--- config.mk ---
export PLATFORM = asap7
export DESIGN_NAME = alu_seq
export DESIGN_NICKNAME = d
export VERILOG_FILES = /design/src/rtl/alu_pkg.sv /design/src/rtl/alu_mul_iter.sv /design/src/rtl/alu_seq.sv
export SDC_FILE = /design/constraint.sdc
export NUM_CORES = 1
export LEC_CHECK = 0
export BUFFER_PORTS_ARGS = -buffer_cell BUFx3_ASAP7_75t_R
export CORE_UTILIZATION = 60
export CORNER = TC
export DETAILED_ROUTE_END_ITERATION = 6
export GPL_TIMING_DRIVEN = 0
export PLACE_DENSITY = 0.87
export RECOVER_POWER = 100
export SLEW_MARGIN = 30
export SYNTH_ARGS = -nofsm -noshare
export SYNTH_HDL_FRONTEND = slang
export SYNTH_HIERARCHICAL = 1
export SYNTH_MINIMUM_KEEP_SIZE = 0
export SYNTH_SLANG_ARGS = --single-unit
--- constraint.sdc ---
# times in ps, capacitances in fF
create_clock -name clk -period 1180 [get_ports clk]
set_input_delay 59 -clock clk [delete_from_list [all_inputs] [get_ports clk]]
set_output_delay 59 -clock clk [all_outputs]
set_load 3 [all_outputs]
--- src/rtl/alu_pkg.sv ---
// ---------------------------------------------------------------------------
// alu_pkg
// Shared definitions for the sequential execute unit. The processor decoder
// imports the same opcode constants, so opcodes 1..6 keep the encoding of
// the older combinational ALU.
//   OP_*      4-bit opcode values
//   state_e   control state of the execute unit
// ---------------------------------------------------------------------------
package alu_pkg;

    localparam logic [3:0] OP_NOP = 4'd0;
    localparam logic [3:0] OP_ADD = 4'd1;
    localparam logic [3:0] OP_SUB = 4'd2;
    localparam logic [3:0] OP_AND = 4'd3;
    localparam logic [3:0] OP_OR  = 4'd4;
    localparam logic [3:0] OP_NOT = 4'd5;
    localparam logic [3:0] OP_XOR = 4'd6;
    localparam logic [3:0] OP_SHL = 4'd7;
    localparam logic [3:0] OP_SHR = 4'd8;
    localparam logic [3:0] OP_ADC = 4'd9;
    localparam logic [3:0] OP_SBB = 4'd10;
    localparam logic [3:0] OP_CMP = 4'd11;
    localparam logic [3:0] OP_MUL = 4'd12;

    typedef enum logic {
        ST_IDLE = 1'b0,
        ST_MUL  = 1'b1
    } state_e;

endpackage

--- src/rtl/alu_mul_iter.sv ---
// ---------------------------------------------------------------------------
// alu_mul_iter
// Iterative shift-add unsigned multiplier, one partial product per cycle.
//   clk, rst_n   clock, asynchronous active-low reset
//   start        latch a/b and begin a new multiplication
//   a, b         operands (sampled only when start is high)
//   done         high during the cycle that performs the final step
//   product      accumulator value after the current cycle's step
// ---------------------------------------------------------------------------
module alu_mul_iter #(
    parameter  int WIDTH = 16,
    localparam int CNT_W = $clog2(WIDTH) + 1
) (
    input  logic               clk,
    input  logic               rst_n,
    input  logic               start,
    input  logic [WIDTH-1:0]   a,
    input  logic [WIDTH-1:0]   b,
    output logic               done,
    output logic [2*WIDTH-1:0] product
);

    logic               busy_q,   busy_d;
    logic [CNT_W-1:0]   cnt_q,    cnt_d;
    logic [2*WIDTH-1:0] mcand_q,  mcand_d;
    logic [WIDTH-1:0]   mplier_q, mplier_d;
    logic [2*WIDTH-1:0] acc_q,    acc_d;
    logic [2*WIDTH-1:0] step_sum;
    logic               last_step;

    // The multiplicand walks left while the multiplier walks right, so
    // every step only has to look at the multiplier's LSB.
    assign step_sum  = acc_q + (mplier_q[0] ? mcand_q : '0);
    assign last_step = busy_q && (cnt_q == CNT_W'(WIDTH - 1));

    // Exposing the post-step sum (not acc_q) lets the parent capture the
    // finished product on the same edge as the last step.
    assign done    = last_step;
    assign product = step_sum;

    always_comb begin
        busy_d   = busy_q;
        cnt_d    = cnt_q;
        mcand_d  = mcand_q;
        mplier_d = mplier_q;
        acc_d    = acc_q;
        if (start) begin
            busy_d   = 1'b1;
            cnt_d    = '0;
            mcand_d  = {{WIDTH{1'b0}}, a};
            mplier_d = b;
            acc_d    = '0;
        end else if (busy_q) begin
            acc_d    = step_sum;
            mcand_d  = mcand_q << 1;
            mplier_d = mplier_q >> 1;
            cnt_d    = cnt_q + CNT_W'(1);
            if (last_step) begin
                busy_d = 1'b0;
            end
        end
    end

    always_ff @(posedge clk or negedge rst_n) begin
        if (!rst_n) begin
            busy_q   <= 1'b0;
            cnt_q    <= '0;
            mcand_q  <= '0;
            mplier_q <= '0;
            acc_q    <= '0;
        end else begin
            busy_q   <= busy_d;
            cnt_q    <= cnt_d;
            mcand_q  <= mcand_d;
            mplier_q <= mplier_d;
            acc_q    <= acc_d;
        end
    end

endmodule

--- src/rtl/alu_seq.sv ---
// ---------------------------------------------------------------------------
// alu_seq
// Registered execute unit with valid/ready handshakes, persistent flags and
// an iterative multiplier.
//   clk, rst_n            clock, asynchronous active-low reset
//   in_valid / in_ready   request handshake (a, b, op sampled on accept)
//   a, b, op              operands and opcode (b[CNT_W-1:0] is shift amount)
//   out_valid / out_ready result handshake
//   result, result_hi     result; result_hi is the product high half for MUL
//   flag_c/z/n/v          carry/borrow, zero, negative, signed overflow
// ---------------------------------------------------------------------------
module alu_seq
    import alu_pkg::*;
#(
    parameter  int WIDTH = 16,
    localparam int CNT_W = $clog2(WIDTH) + 1
) (
    input  logic             clk,
    input  logic             rst_n,
    input  logic             in_valid,
    output logic             in_ready,
    input  logic [WIDTH-1:0] a,
    input  logic [WIDTH-1:0] b,
    input  logic [3:0]       op,
    output logic             out_valid,
    input  logic             out_ready,
    output logic [WIDTH-1:0] result,
    output logic [WIDTH-1:0] result_hi,
    output logic             flag_c,
    output logic             flag_z,
    output logic             flag_n,
    output logic             flag_v
);

    localparam int MSB = WIDTH - 1;

    state_e             state_q, state_d;
    logic               accept;
    logic               mul_start;
    logic               mul_done;
    logic [2*WIDTH-1:0] mul_product;

    logic               out_valid_q, out_valid_d;
    logic [WIDTH-1:0]   result_q,    result_d;
    logic [WIDTH-1:0]   result_hi_q, result_hi_d;
    logic               flag_c_q,    flag_c_d;
    logic               flag_z_q,    flag_z_d;
    logic               flag_n_q,    flag_n_d;
    logic               flag_v_q,    flag_v_d;

    logic               add_cin;
    logic               sub_bin;
    logic [WIDTH:0]     add_ext;
    logic [WIDTH:0]     sub_ext;
    logic [CNT_W-1:0]   shamt;
    logic [2*WIDTH-1:0] shl_ext;
    logic [2*WIDTH-1:0] shr_ext;
    logic [WIDTH-1:0]   alu_res;
    logic [WIDTH-1:0]   alu_fsrc;
    logic               alu_c;
    logic               alu_v;

    alu_mul_iter #(
        .WIDTH (WIDTH)
    ) u_mul (
        .clk     (clk),
        .rst_n   (rst_n),
        .start   (mul_start),
        .a       (a),
        .b       (b),
        .done    (mul_done),
        .product (mul_product)
    );

    // FSM state register.
    always_ff @(posedge clk or negedge rst_n) begin
        if (!rst_n) begin
            state_q <= ST_IDLE;
        end else begin
            state_q <= state_d;
        end
    end

    // FSM next state: MUL is the only multi-cycle op.
    always_comb begin
        state_d = state_q;
        case (state_q)
            ST_IDLE: if (accept && (op == OP_MUL)) state_d = ST_MUL;
            ST_MUL:  if (mul_done)                 state_d = ST_IDLE;
            default: state_d = ST_IDLE;
        endcase
    end

    // FSM outputs. A request may be taken in the same cycle the held
    // result is consumed; rst_n gates in_ready so nothing is taken in reset.
    always_comb begin
        in_ready  = rst_n && (state_q == ST_IDLE) && (!out_valid_q || out_ready);
        accept    = in_valid && in_ready;
        mul_start = accept && (op == OP_MUL);
    end

    // Single-cycle datapath. Arithmetic runs at WIDTH+1 bits so the top bit
    // is the carry (add) or borrow (subtract). Shifts are done in a 2*WIDTH
    // field so the last bit shifted out lands at a fixed position.
    always_comb begin
        add_cin = (op == OP_ADC) && flag_c_q;
        sub_bin = (op == OP_SBB) && flag_c_q;
        add_ext = {1'b0, a} + {1'b0, b} + {{WIDTH{1'b0}}, add_cin};
        sub_ext = {1'b0, a} - {1'b0, b} - {{WIDTH{1'b0}}, sub_bin};
        shamt   = b[CNT_W-1:0];
        shl_ext = {{WIDTH{1'b0}}, a} << shamt;
        shr_ext = {a, {WIDTH{1'b0}}} >> shamt;

        alu_res = '0;
        alu_c   = 1'b0;
        alu_v   = 1'b0;
        case (op)
            OP_NOP: alu_res = '0;
            OP_ADD, OP_ADC: begin
                alu_res = add_ext[MSB:0];
                alu_c   = add_ext[WIDTH];
                alu_v   = (a[MSB] == b[MSB]) && (add_ext[MSB] != a[MSB]);
            end
            OP_SUB, OP_SBB, OP_CMP: begin
                alu_res = (op == OP_CMP) ? '0 : sub_ext[MSB:0];
                alu_c   = sub_ext[WIDTH];
                alu_v   = (a[MSB] != b[MSB]) && (sub_ext[MSB] != a[MSB]);
            end
            OP_AND: alu_res = a & b;
            OP_OR:  alu_res = a | b;
            OP_NOT: alu_res = ~a;
            OP_XOR: alu_res = a ^ b;
            OP_SHL: begin
                if (shamt >= CNT_W'(WIDTH)) begin
                    alu_res = '0;
                end else begin
                    alu_res = shl_ext[MSB:0];
                    alu_c   = shl_ext[WIDTH];
                end
            end
            OP_SHR: begin
                if (shamt >= CNT_W'(WIDTH)) begin
                    alu_res = '0;
                end else begin
                    alu_res = shr_ext[2*WIDTH-1:WIDTH];
                    alu_c   = shr_ext[MSB];
                end
            end
            default: alu_res = '0;
        endcase

        // CMP discards the difference but still reports Z/N from it.
        alu_fsrc = (op == OP_CMP) ? sub_ext[MSB:0] : alu_res;
    end

    // Result/flag registers change only when a result is produced, which is
    // what makes flag_c persist between ADC/SBB chains.
    always_comb begin
        out_valid_d = out_valid_q;
        result_d    = result_q;
        result_hi_d = result_hi_q;
        flag_c_d    = flag_c_q;
        flag_z_d    = flag_z_q;
        flag_n_d    = flag_n_q;
        flag_v_d    = flag_v_q;

        if (out_valid_q && out_ready) begin
            out_valid_d = 1'b0;
        end

        if (accept && (op != OP_MUL)) begin
            out_valid_d = 1'b1;
            result_d    = alu_res;
            result_hi_d = '0;
            flag_c_d    = alu_c;
            flag_v_d    = alu_v;
            flag_z_d    = (alu_fsrc == '0);
            flag_n_d    = alu_fsrc[MSB];
        end else if ((state_q == ST_MUL) && mul_done) begin
            out_valid_d = 1'b1;
            result_d    = mul_product[MSB:0];
            result_hi_d = mul_product[2*WIDTH-1:WIDTH];
            flag_c_d    = |mul_product[2*WIDTH-1:WIDTH];
            flag_v_d    = 1'b0;
            flag_z_d    = (mul_product[MSB:0] == '0);
            flag_n_d    = mul_product[MSB];
        end
    end

    always_ff @(posedge clk or negedge rst_n) begin
        if (!rst_n) begin
            out_valid_q <= 1'b0;
            result_q    <= '0;
            result_hi_q <= '0;
            flag_c_q    <= 1'b0;
            flag_z_q    <= 1'b0;
            flag_n_q    <= 1'b0;
            flag_v_q    <= 1'b0;
        end else begin
            out_valid_q <= out_valid_d;
            result_q    <= result_d;
            result_hi_q <= result_hi_d;
            flag_c_q    <= flag_c_d;
            flag_z_q    <= flag_z_d;
            flag_n_q    <= flag_n_d;
            flag_v_q    <= flag_v_d;
        end
    end

    assign out_valid = out_valid_q;
    assign result    = result_q;
    assign result_hi = result_hi_q;
    assign flag_c    = flag_c_q;
    assign flag_z    = flag_z_q;
    assign flag_n    = flag_n_q;
    assign flag_v    = flag_v_q;

endmodule
==> qor.txt, run 1 <==
Wire length on M2 = 1940 um
Cell mode on critical path = BUFx2
DRC = 0
Largest net degree at the start of global routing = 55
Critical Path Sink Type = flop
Clk_skew = 5.66 ps
Top-count cell post-synth = AO21x1
IO Count = 78
Status = completed
Area Overhead vs Synth = 10.3%
Die area = 464 um2
Clock sinks = 124
Crit Path Class = flop to flop
Post-DP Area = 246 um2
Fin. Hold Viols = 0
Antenna Cells = 0
Reg clk slew, reported paths = 17 ps
Final Max Slew Viols = 0
DRT Wirelength = 6600 um
CP max FO = 10
Dpl hpwl = 5150 um
Startpoint types = flop
Vias per cell = 8.95
Ys Warns = 33
H-tree levels = 4
FFs w/ async S/R, synth = 1.00
Worst vdd ir = 0.00230 V
Crit path cell chain = BUFx2, BUFx2, BUFx2, BUFx2, OR3x1, FAx1, INVx1, OA21x2, OR3x1, AO33x2, AO211x2, AO221x1, AND2x2, XNOR2x2, OR4x1, OR5x1, OR3x1, AO21x1, AO32x1
CP bufs+invs = 5
PwrDens = 5690 nW/um2
CTS-repair resized insts = 0
Top-area cell type share of the netlist area = 0.205
Fmax = 1230 MHz
Clock buffer depth = 2
Worst-Skew Late Latency = 88 ps
RD Place Congestion = 0.711
Ranking of synthesized cells by area = DFFASRHQNx1 21%, OA211x2 8.0%, AO21x1 6.4%, NAND2x1 6.3%, XNOR2x2 5.9%
Critical path's top delay family = simple AND/OR/NAND/NOR gates
Die Ht = 21.5 um
Via count = 20799
Largest family of logic cells by synthesized area = compound AO/OA/AOI/OAI gates
Synthesized area = 229 um2
Row count = 72
GRT Residual Overflow = 0
Final period util = 0.687
Worst slew margin = 0.250
Worst Path Arrival = 890 ps
Area leader, netlist = DFFASRHQNx1
Number of port buffers = 76
Tmin final = 810 ps
Mapped Avg Cell Area = 0.120 um2
Dominant synthesized flop cell = DFFASRHQNx1
Sequential element share of the synthesized area = 0.205
Seq cells post-synth = 124
Fillers = 1971
Core Region = 379 um2
Syn Inst Count = 1912
P_leak = 191 nW
Die Width = 21.5 um
Fin util = 0.668
Wirelength per Cell = 2.84 um
Share of layout cells above drive strength 1 = 0.421
Worst Path Required = 1259 ps
Critical Path Max Stage Delay = 68 ps
Max cap viols = 0
First DRT Iteration DRCs = 568
Simple-gate share of the synthesized area = 0.263
Crit-path slowest cell = DFFASRHQNx1
Count of different cell masters after synthesis = 49
WL M3 = 3220 um
Final ANT Viol Nets = 0
Setup tns final = 0 ps
First drt pass iteration count = 7
Final Cell Area = 253 um2
Commonest cells in the netlist = 169 x AO21x1, 166 x NAND2x1, 157 x OA211x2
Initial Util = 0.605
Adder-cell share of the synthesized area = 0.0238
Root Buffer = BUFx4
Layout Nets = 2214
RSZ-0062 raised after global routing = no
Compound-cell area share of the yosys netlist = 0.333
Xor/xnor share of the synthesized area = 0.0880
First-pass GRT wire length = 9720 um
Class of the worst hold path = input pin to flop
Cts bufs inserted = 17
Vias in the first global route = 17695
Total track usage = 0.168
WL M4 = 1190 um
Final setup violating endpoints = 0
CTS tree = done
Worst slew pin tran = 240 ps
[per-layer routing]
metal | GRT usage | vias up | share of wire
M7 | 0 | - | 0
M6 | 0.00204 | 0 | 0.0027
M5 | 0.0406 | 24 | 0.036
M4 | 0.0543 | 288 | 0.18
M3 | 0.341 | 2296 | 0.49
M2 | 0.383 | 10967 | 0.29
M1 | - | 7224 | -
[placed cells by master, fill, tap and decap left out, types with 9 or more instances in the layout]
| master | n |
|---|---|
| AND5x1 | 16 |
| MAJx2 | 30 |
| BUFx3 | 60 |
| OAI21x1 | 53 |
| AOI211x1 | 18 |
| BUFx10 | 19 |
| XNOR2x2 | 85 |
| OR3x1 | 80 |
| DFFASRHQNx1 | 124 |
| OA21x2 | 71 |
| INVx1 | 152 |
| NOR2x1 | 77 |
| OR2x2 | 59 |
| AOI21x1 | 42 |
| OA211x2 | 157 |
| AO21x1 | 169 |
| AO221x1 | 21 |
| AO211x2 | 18 |
| OR4x1 | 37 |
| TIEHIx1 | 124 |
| AO32x1 | 18 |
| XOR2x2 | 32 |
| AND2x2 | 102 |
| AO22x1 | 14 |
| AND4x1 | 28 |
| AND3x1 | 67 |
| NAND2x1 | 166 |
| OR5x1 | 14 |
| OAI22x1 | 9 |
| OA22x2 | 12 |
| BUFx2 | 219 |
[metrics by stage]
| stage | worst slack (ps) | hold slack [ps] | total power [W] | instances |
|---|---|---|---|---|
| after floorplan | 479 | 37.8 | 0.00112 | 2034 |
| after global placement | 409 | 62.3 | 0.00128 | 2254 |
| after detailed placement | 406 | 64.8 | 0.00129 | 2256 |
| after CTS | 401 | 2.05 | 0.00143 | 2323 |
| after global routing | 359 | 3.56 | 0.00147 | 2325 |
| final | 370 | 10.2 | 0.00144 | 2325 |
[kinds of logic after synthesis]
family,count (synthesis)
AOI/OAI and AO/OA,642
xor gates and xnor gates,125
adders and majority gates,38
buffers and inverters,323
DFF,124
other,2
and+or+nand+nor,658
[power by group]
part / total (W) / leakage, nW / internal [W] / switching, W
registers: 0.000232 / 21.9 / 0.000195 / 0.0000370
logic: 0.00107 / 162 / 0.000497 / 0.000575
clock network: 0.000134 / 7.33 / 0.0000771 / 0.0000573
total: 0.00144 / 191 / 0.000769 / 0.000669
[worst min-delay path: stages]
cell	delay [ps]
BUFx2	15
BUFx3	18
AO21x1	20
[final timing paths]
kind,from,end,slack (ps),cells after the start
worst min register to register,out_valid$_DFFE_PN0P_,out_valid$_DFFE_PN0P_,62,1
max in group asynchronous,rst_n,result[6]$_DFFE_PN0P_,993,4
worst max-delay path,u_mul/mplier_q[0]$_DFFE_PN0P_,flag_c$_DFFE_PN0P_,370,19
min in group asynchronous,rst_n,u_mul/mcand_q[31]$_DFFE_PN0P_,22,3
worst min-delay path,b[2],u_mul/mplier_q[2]$_DFFE_PN0P_,10,3
worst max register to register,u_mul/mplier_q[0]$_DFFE_PN0P_,flag_c$_DFFE_PN0P_,370,19
[state kept, by name, indices dropped and copies added, names as in the netlist, 5 cells and up]
| register | flops |
|---|---|
| result | 16 |
| u_mul/acc_q | 32 |
| result_hi | 16 |
| u_mul/cnt_q | 5 |
| u_mul/mcand_q | 32 |
| u_mul/mplier_q | 16 |
[final cells by class]
type,instances,area (um2),area share
sequential,124,47.0,0.186
inverter,153,6.71,0.0265
buffer,170,13.2,0.0520
multi-input combinational,1463,162,0.641
timing repair buffer,115,8.91,0.0352
tie,124,5.42,0.0214
tap,144,4.20,0.0166
clock buffer,21,4.16,0.0164
clock inverter,11,1.18,0.00467
[timing repair]
action                                 CTS  global route
setup endpoints to repair                0             0
endpoints found under the hold margin   70             2
setup buffers                            0             0
hold buffers                            35             2
(Power assumes the default switching activity.)
==> run 2: changes to the inputs <==
--- a/config.mk
+++ b/config.mk
@@ -5,6 +5,7 @@
 export SDC_FILE = /design/constraint.sdc
 export NUM_CORES = 1
 export LEC_CHECK = 0
+export ABC_AREA = 1
 export BUFFER_PORTS_ARGS = -buffer_cell BUFx3_ASAP7_75t_R
 export CORE_UTILIZATION = 60
 export CORNER = TC
==> constraint.sdc (replaced) <==
# times in ps, capacitances in fF
create_clock -name clk -period 840 [get_ports clk]
set_input_delay 42 -clock clk [delete_from_list [all_inputs] [get_ports clk]]
set_output_delay 42 -clock clk [all_outputs]
set_load 3 [all_outputs]
==> run 2 against run 1 <==
Power fell by 6.3%. Combinational power is 21% lower. Worst hold slack worse by 4.5 ps. Die area shrank 3.0%. Non-clock buffer count decreased by 89. Cell count decreased by 1.1%. First-iteration DRC count fell by 37%. Register-to-register slack got worse by 170 ps. Sequential cell count unchanged. Largest power group unchanged. Fmax grew 27%. Core utilization up 0.91 points.
==> qor.txt, run 2 <==
Status = completed
Via count = 17587
Hold path cells = 4
Top-count cell post-synth = INVx1
Core Region = 362 um2
Final period util = 0.758
Ys Warns = 33
Post-CTS setup buffers = 0
Class of the worst hold path = input pin to flop
Final setup violating endpoints = 0
Clk_skew = 6.95 ps
RD Place Congestion = 0.652
Startpoint types = flop
P_leak = 179 nW
Flop pwr share = 0.229
Critical path's top delay family = simple AND/OR/NAND/NOR gates
PwrDens = 5500 nW/um2
Clock buffer depth = 2
Most common cell after layout, fill and taps aside = INVx1
CTS-repair resized insts = 0
Largest regs = u_mul/acc_q (32), u_mul/mcand_q (32)
Flop-to-flop setup slack = 203 ps
Number of port buffers = 77
Ranking of synthesized cells by area = DFFASRHQNx1 21%, NAND2x1 11%, AOI21x1 8.3%, OAI21x1 8.2%, NOR2x1 7.7%
Crit path cell chain = BUFx2, BUFx2, BUFx2, NOR3x1, INVx1, FAx1, NAND2x1, NOR2x1, OAI21x1, NOR2x1, OAI21x1, NAND3x1, NAND2x1, INVx1, OR4x1, OR5x1, AOI21x1, OAI22x1
Seq cells post-synth = 124
Commonest non-fill, non-tap cells in the layout = 294 x INVx1, 267 x NAND2x1, 195 x NOR2x1, 157 x AOI21x1, 155 x OAI21x1
Largest net degree at the start of global routing = 50
Cell mode on critical path = BUFx2
GRT Residual Overflow = 0
First drt pass iteration count = 4
Commonest cells in the netlist = 292 x INVx1, 266 x NAND2x1, 195 x NOR2x1
Antenna Cells = 0
H-tree levels = 4
Reg clk slew, reported paths = 14 ps
DRC = 0
Die area = 450 um2
Final Max Slew Viols = 0
Critical R2R Capture = flag_c$_DFFE_PN0P_
Top-area cell type share of the netlist area = 0.212
Min-delay src = a[3]
Vias per cell = 7.65
Power Internal = 0.000681 W
Crit-path slowest cell = BUFx2
CTS tree = done
Root Buffer = BUFx4
Mapped Avg Cell Area = 0.118 um2
Wirelength per Cell = 2.38 um
DRT Wirelength = 5470 um
Worst Setup EP = flag_c$_DFFE_PN0P_
FFs w/ async S/R, synth = 1.00
Worst slew pin tran = 233 ps
Worst-Skew Late Latency = 87 ps
Fmax = 1570 MHz
Die Width = 21.2 um
Share of layout cells above drive strength 1 = 0.239
Critical Path Max Stage Delay = 65 ps
Max cap viols = 0
Sequential element share of the synthesized area = 0.212
CP startpoint = u_mul/mplier_q[0]$_DFFE_PN0P_
Combinational fraction of design power = 0.626
RSZ-0062 raised after global routing = no
Crit Path Class = flop to flop
CP max FO = 10
Tmin final = 637 ps
PnR worst setup slack = 203 ps
Switching share of power = 0.494
Dominant synthesized flop cell = DFFASRHQNx1
Critical Path Sink Type = flop
Cts bufs inserted = 17
Layout Nets = 2193
Worst Path Arrival = 714 ps
Crit path depth = 18
Setup tns final = 0 ps
Worst r2r src = u_mul/mplier_q[0]$_DFFE_PN0P_
Worst reg2reg path depth = 18
Die Ht = 21.2 um
Dpl hpwl = 4620 um
CP bufs+invs = 5
Worst Path Required = 917 ps
Syn Inst Count = 1882
Area Overhead vs Synth = 10.6%
Fin. Hold Viols = 0
Count of different cell masters after synthesis = 47
Clk pwr share = 0.145
Area leader, netlist = DFFASRHQNx1
IO Count = 78
Vias in the first global route = 15667
Final ANT Viol Nets = 0
Clock sinks = 124
Pre-CTS setup slack = 305 ps
Worst vdd ir = 0.00270 V
Initial Util = 0.612
Synthesized area = 222 um2
Switch Pwr = 0.000666 W
Row count = 70
First-pass GRT wire length = 8380 um
Worst slew margin = 0.272
First DRT Iteration DRCs = 359
Total track usage = 0.146
## run 2: power by group through the flow
stage | combinational, W | clock, W | sequential [W]
global placement | 0.000838 | 0 | 0.000309
finish | 0.000844 | 0.000195 | 0.000308
floorplan | 0.000721 | 0 | 0.000302
CTS | 0.000857 | 0.000196 | 0.000307
global route | 0.000877 | 0.000202 | 0.000312
detailed placement | 0.000852 | 0 | 0.000310
## run 2: worst min-delay path by stage
stage	end	slack, ps
6_report	u_mul/mcand_q[3]$_DFFE_PN0P_	6
4_1_cts	u_mul/mcand_q[6]$_DFFE_PN0P_	0.2
5_1_grt	u_mul/mplier_q[10]$_DFFE_PN0P_	2
2_1_floorplan	flag_c$_DFFE_PN0P_	21
3_3_place_gp	u_mul/mcand_q[31]$_DFFE_PN0P_	58
3_5_place_dp	u_mul/mcand_q[26]$_DFFE_PN0P_	57
## run 2: logic make-up after synthesis
| family | count (synthesis) | synth area share |
|---|---|---|
| fa+ha+maj | 6 | 0.00553 |
| xor+xnor | 104 | 0.0755 |
| flops | 124 | 0.212 |
| other cells | 2 | 0.000395 |
| buf+inv | 382 | 0.0934 |
| simple gates | 725 | 0.324 |
| compound gates | 539 | 0.289 |
## run 2: area by class of cell
| class | count | area, um2 |
|---|---|---|
| tie | 124 | 5.42 |
| sequential | 124 | 47.0 |
| multi-input combinational | 1374 | 154 |
| buffer | 72 | 6.01 |
| tap | 140 | 4.08 |
| clock buffer | 25 | 4.81 |
| clock inverter | 6 | 0.554 |
| fill | 1799 | 117 |
| timing repair buffer | 124 | 9.62 |
| inverter | 310 | 13.9 |
## run 2: per-stage QoR
step | instances | utilization | hold WS, ps | total power, W | cell area (um2)
after global routing | 2299 | 0.677 | 1.69 | 0.00139 | 245
after global placement | 2221 | 0.656 | 58.3 | 0.00115 | 238
after CTS | 2298 | 0.682 | 0.187 | 0.00136 | 247
final | 2299 | 0.677 | 5.64 | 0.00135 | 245
after floorplan | 2004 | - | 20.8 | 0.00102 | 227
after detailed placement | 2223 | 0.659 | 57.2 | 0.00116 | 239
## run 2: worst register-to-register path, delay by kind of cell, from the launching register on
kind                     cells  stage delay, ps
AND/OR/NAND/NOR              8             239
flip-flops                   1              53
buffers and inverters        5             217
adder cells (fa/ha/maj)      1              40
AO/OA/AOI/OAI                4              81
## run 2: repair_timing
item,CTS,global route
hold buffers,44,1
endpoints found under the setup margin,0,0
hold endpoints to repair,63,1
## run 2: routing by layer
metal	track usage	wire, um	vias up
M1	-	-	6520
M2	0.355	1870	9488
M3	0.285	2580	1468
M4	0.0486	900	109
M5	0.0275	125	2
M6	0	0	0
M7	0	0	-
==> run 3: changes to the inputs <==
--- a/config.mk
+++ b/config.mk
@@ -7,7 +7,7 @@
 export LEC_CHECK = 0
 export ABC_AREA = 1
 export BUFFER_PORTS_ARGS = -buffer_cell BUFx3_ASAP7_75t_R
-export CORE_UTILIZATION = 60
+export CORE_UTILIZATION = 57
 export CORNER = TC
 export DETAILED_ROUTE_END_ITERATION = 6
 export GPL_TIMING_DRIVEN = 0
==> constraint.sdc (replaced) <==
# times in ps, capacitances in fF
create_clock -name clk -period 580 [get_ports clk]
set_input_delay 29 -clock clk [delete_from_list [all_inputs] [get_ports clk]]
set_output_delay 29 -clock clk [all_outputs]
set_load 3 [all_outputs]
==> run 3 against run 2 <==
Global-route usage shrank 0.12 points. Register-to-register slack lost 170 ps. Setup slack lost 170 ps. Non-clock buffer count grew 27. Combinational power grew 48%. Via count grew 2.5%. Power grew 47%. Sequential share of layout area shrank 0.20 points. Die area grew 4.8%. Sequential power grew 45%. Fmax grew 17%.
==> qor.txt, run 3 (synthesis gave the netlist of run 2 again) <==
Status = completed
Hold path cells = 5
Vias in the first global route = 16238
Vias per cell = 7.73
CTS-repair resized insts = 0
First-pass GRT wire length = 8700 um
GRT Residual Overflow = 0
Commonest non-fill, non-tap cells in the layout = 293 x INVx1, 267 x NAND2x1, 195 x NOR2x1, 163 x BUFx2, 157 x AOI21x1
Worst Path Required = 658 ps
Tmin final = 545 ps
Row count = 72
RSZ-0062 raised after global routing = no
Fin. Hold Viols = 0
Largest net degree at the start of global routing = 55
RD Place Congestion = 0.688
Dpl hpwl = 4750 um
Clk_skew = 6.21 ps
Cts bufs inserted = 17
First DRT Iteration DRCs = 429
DRT Wirelength = 5700 um
Class of the worst hold path = input pin to flop
Crit Path Class = flop to flop
Die area = 472 um2
Layout Nets = 2220
Die Ht = 21.7 um
PwrDens = 7970 nW/um2
Worst slew pin tran = 259 ps
Placed cells = 2227
Final std cells w/o fill = 2331
CTS tree = done
Worst reg2reg path depth = 18
Worst slew margin = 0.192
Final Max Slew Viols = 0
Total track usage = 0.145
DRC = 0
Final ANT Viol Nets = 0
Critical Path Sink Type = flop
Worst vdd ir = 0.00392 V
Most common cell after layout, fill and taps aside = INVx1
P_leak = 182 nW
H-tree levels = 4
Via count = 18023
Max cap viols = 0
Final setup violating endpoints = 0
Area Overhead vs Synth = 11.8%
Largest regs = u_mul/acc_q (32), u_mul/mcand_q (32)
Worst Path Arrival = 623 ps
Reg clk slew, reported paths = 15 ps
Clock sinks = 124
CP max FO = 10
Share of layout cells above drive strength 1 = 0.250
Root Buffer = BUFx4
Number of port buffers = 77
Wirelength per Cell = 2.45 um
Die Width = 21.7 um
Startpoint types = flop
First drt pass iteration count = 4
Core Region = 382 um2
Final period util = 0.939
Setup tns final = 0 ps
Clock buffer depth = 2
IO Count = 78
Fmax = 1840 MHz
Antenna Cells = 0
Worst-Skew Late Latency = 87 ps
Initial Util = 0.580
==> run 3: changes by cell type in the layout (fill, tap and decap cells not counted), moves of 2 or more <==
cell,previous run,this run
BUFx2,138,163
BUFx10,21,18
BUFx12f,1,4
BUFx8,2,5
INVx3,1,3
==> run 3: layout make-up <==
class / count / area (um2)
Tie cell: 124 / 5.42
Sequential cell: 124 / 47.0
Clock inverter: 7 / 0.612
Buffer: 72 / 6.58
Fill cell: 1920 / 134
Timing Repair Buffer: 151 / 11.6
Tap cell: 144 / 4.20
Clock buffer: 25 / 4.72
Inverter: 310 / 13.9
Multi-Input combinational cell: 1374 / 154
==> run 3: layer usage <==
layer  track usage  vias up  wire length, um
M6               0        0                8
M4          0.0416      142              821
M1               -     6574                -
M2           0.328     9722             1840
M3           0.305     1579             2870
M5          0.0310        6              162
M7               0        -                0
==> run 3: through the flow <==
step,setup WS (ps),util,power (W),hold slack [ps],cell area [um2]
floorplan,103,-,0.00148,7.84,227
global placement,55.2,0.623,0.00167,55.7,238
detailed placement,50.8,0.625,0.00169,36.3,239
CTS,46.3,0.652,0.00198,1.15,249
global route,15.3,0.648,0.00203,0.336,248
finish,35.2,0.648,0.00197,5.54,248
==> run 3: final timing paths <==
path                                                from                             to  slack (ps)
hold / removal                                      a[6]   u_mul/mcand_q[6]$_DFFE_PN0P_           6
setup reg to reg           u_mul/mplier_q[0]$_DFFE_PN0P_             flag_c$_DFFE_PN0P_          35
setup / recovery           u_mul/mplier_q[0]$_DFFE_PN0P_             flag_c$_DFFE_PN0P_          35
min in group asynchronous                          rst_n  u_mul/mcand_q[21]$_DFFE_PN0P_          25
max in group asynchronous                          rst_n     u_mul/acc_q[4]$_DFFE_PN0P_         456
hold reg to reg                       flag_v$_DFFE_PN0P_             flag_v$_DFFE_PN0P_          60
==> run 3: power by group <==
| group | switching, W | internal [W] | leakage [nW] | total [W] |
|---|---|---|---|---|
| sequential | 0.0000873 | 0.000361 | 20.4 | 0.000448 |
| clock | 0.000110 | 0.000171 | 7.62 | 0.000281 |
| combinational | 0.000781 | 0.000464 | 154 | 0.00125 |
| total | 0.000979 | 0.000995 | 182 | 0.00197 |
==> run 3: what timing repair did <==
action | 4_1_cts | 5_1_grt
endpoints found under the hold margin | 159 | 1
hold buffers | 71 | 1
setup buffers | 0 | 0
==> run 3: worst max-delay path, cell delays in order, from the launching register on <==
cell and delay (ps):
DFFASRHQNx1 68, BUFx12f 29, BUFx12f 25, BUFx12f 25
NOR3x1 20, INVx1 22, FAx1 49, AND3x1 43
AOI21x1 13, OAI21x1 26, NAND3x1 20, INVx1 14
OAI21x1 11, NAND2x1 23, INVx1 17, OR4x1 38
OR5x1 50, AOI21x1 18, OAI22x1 15
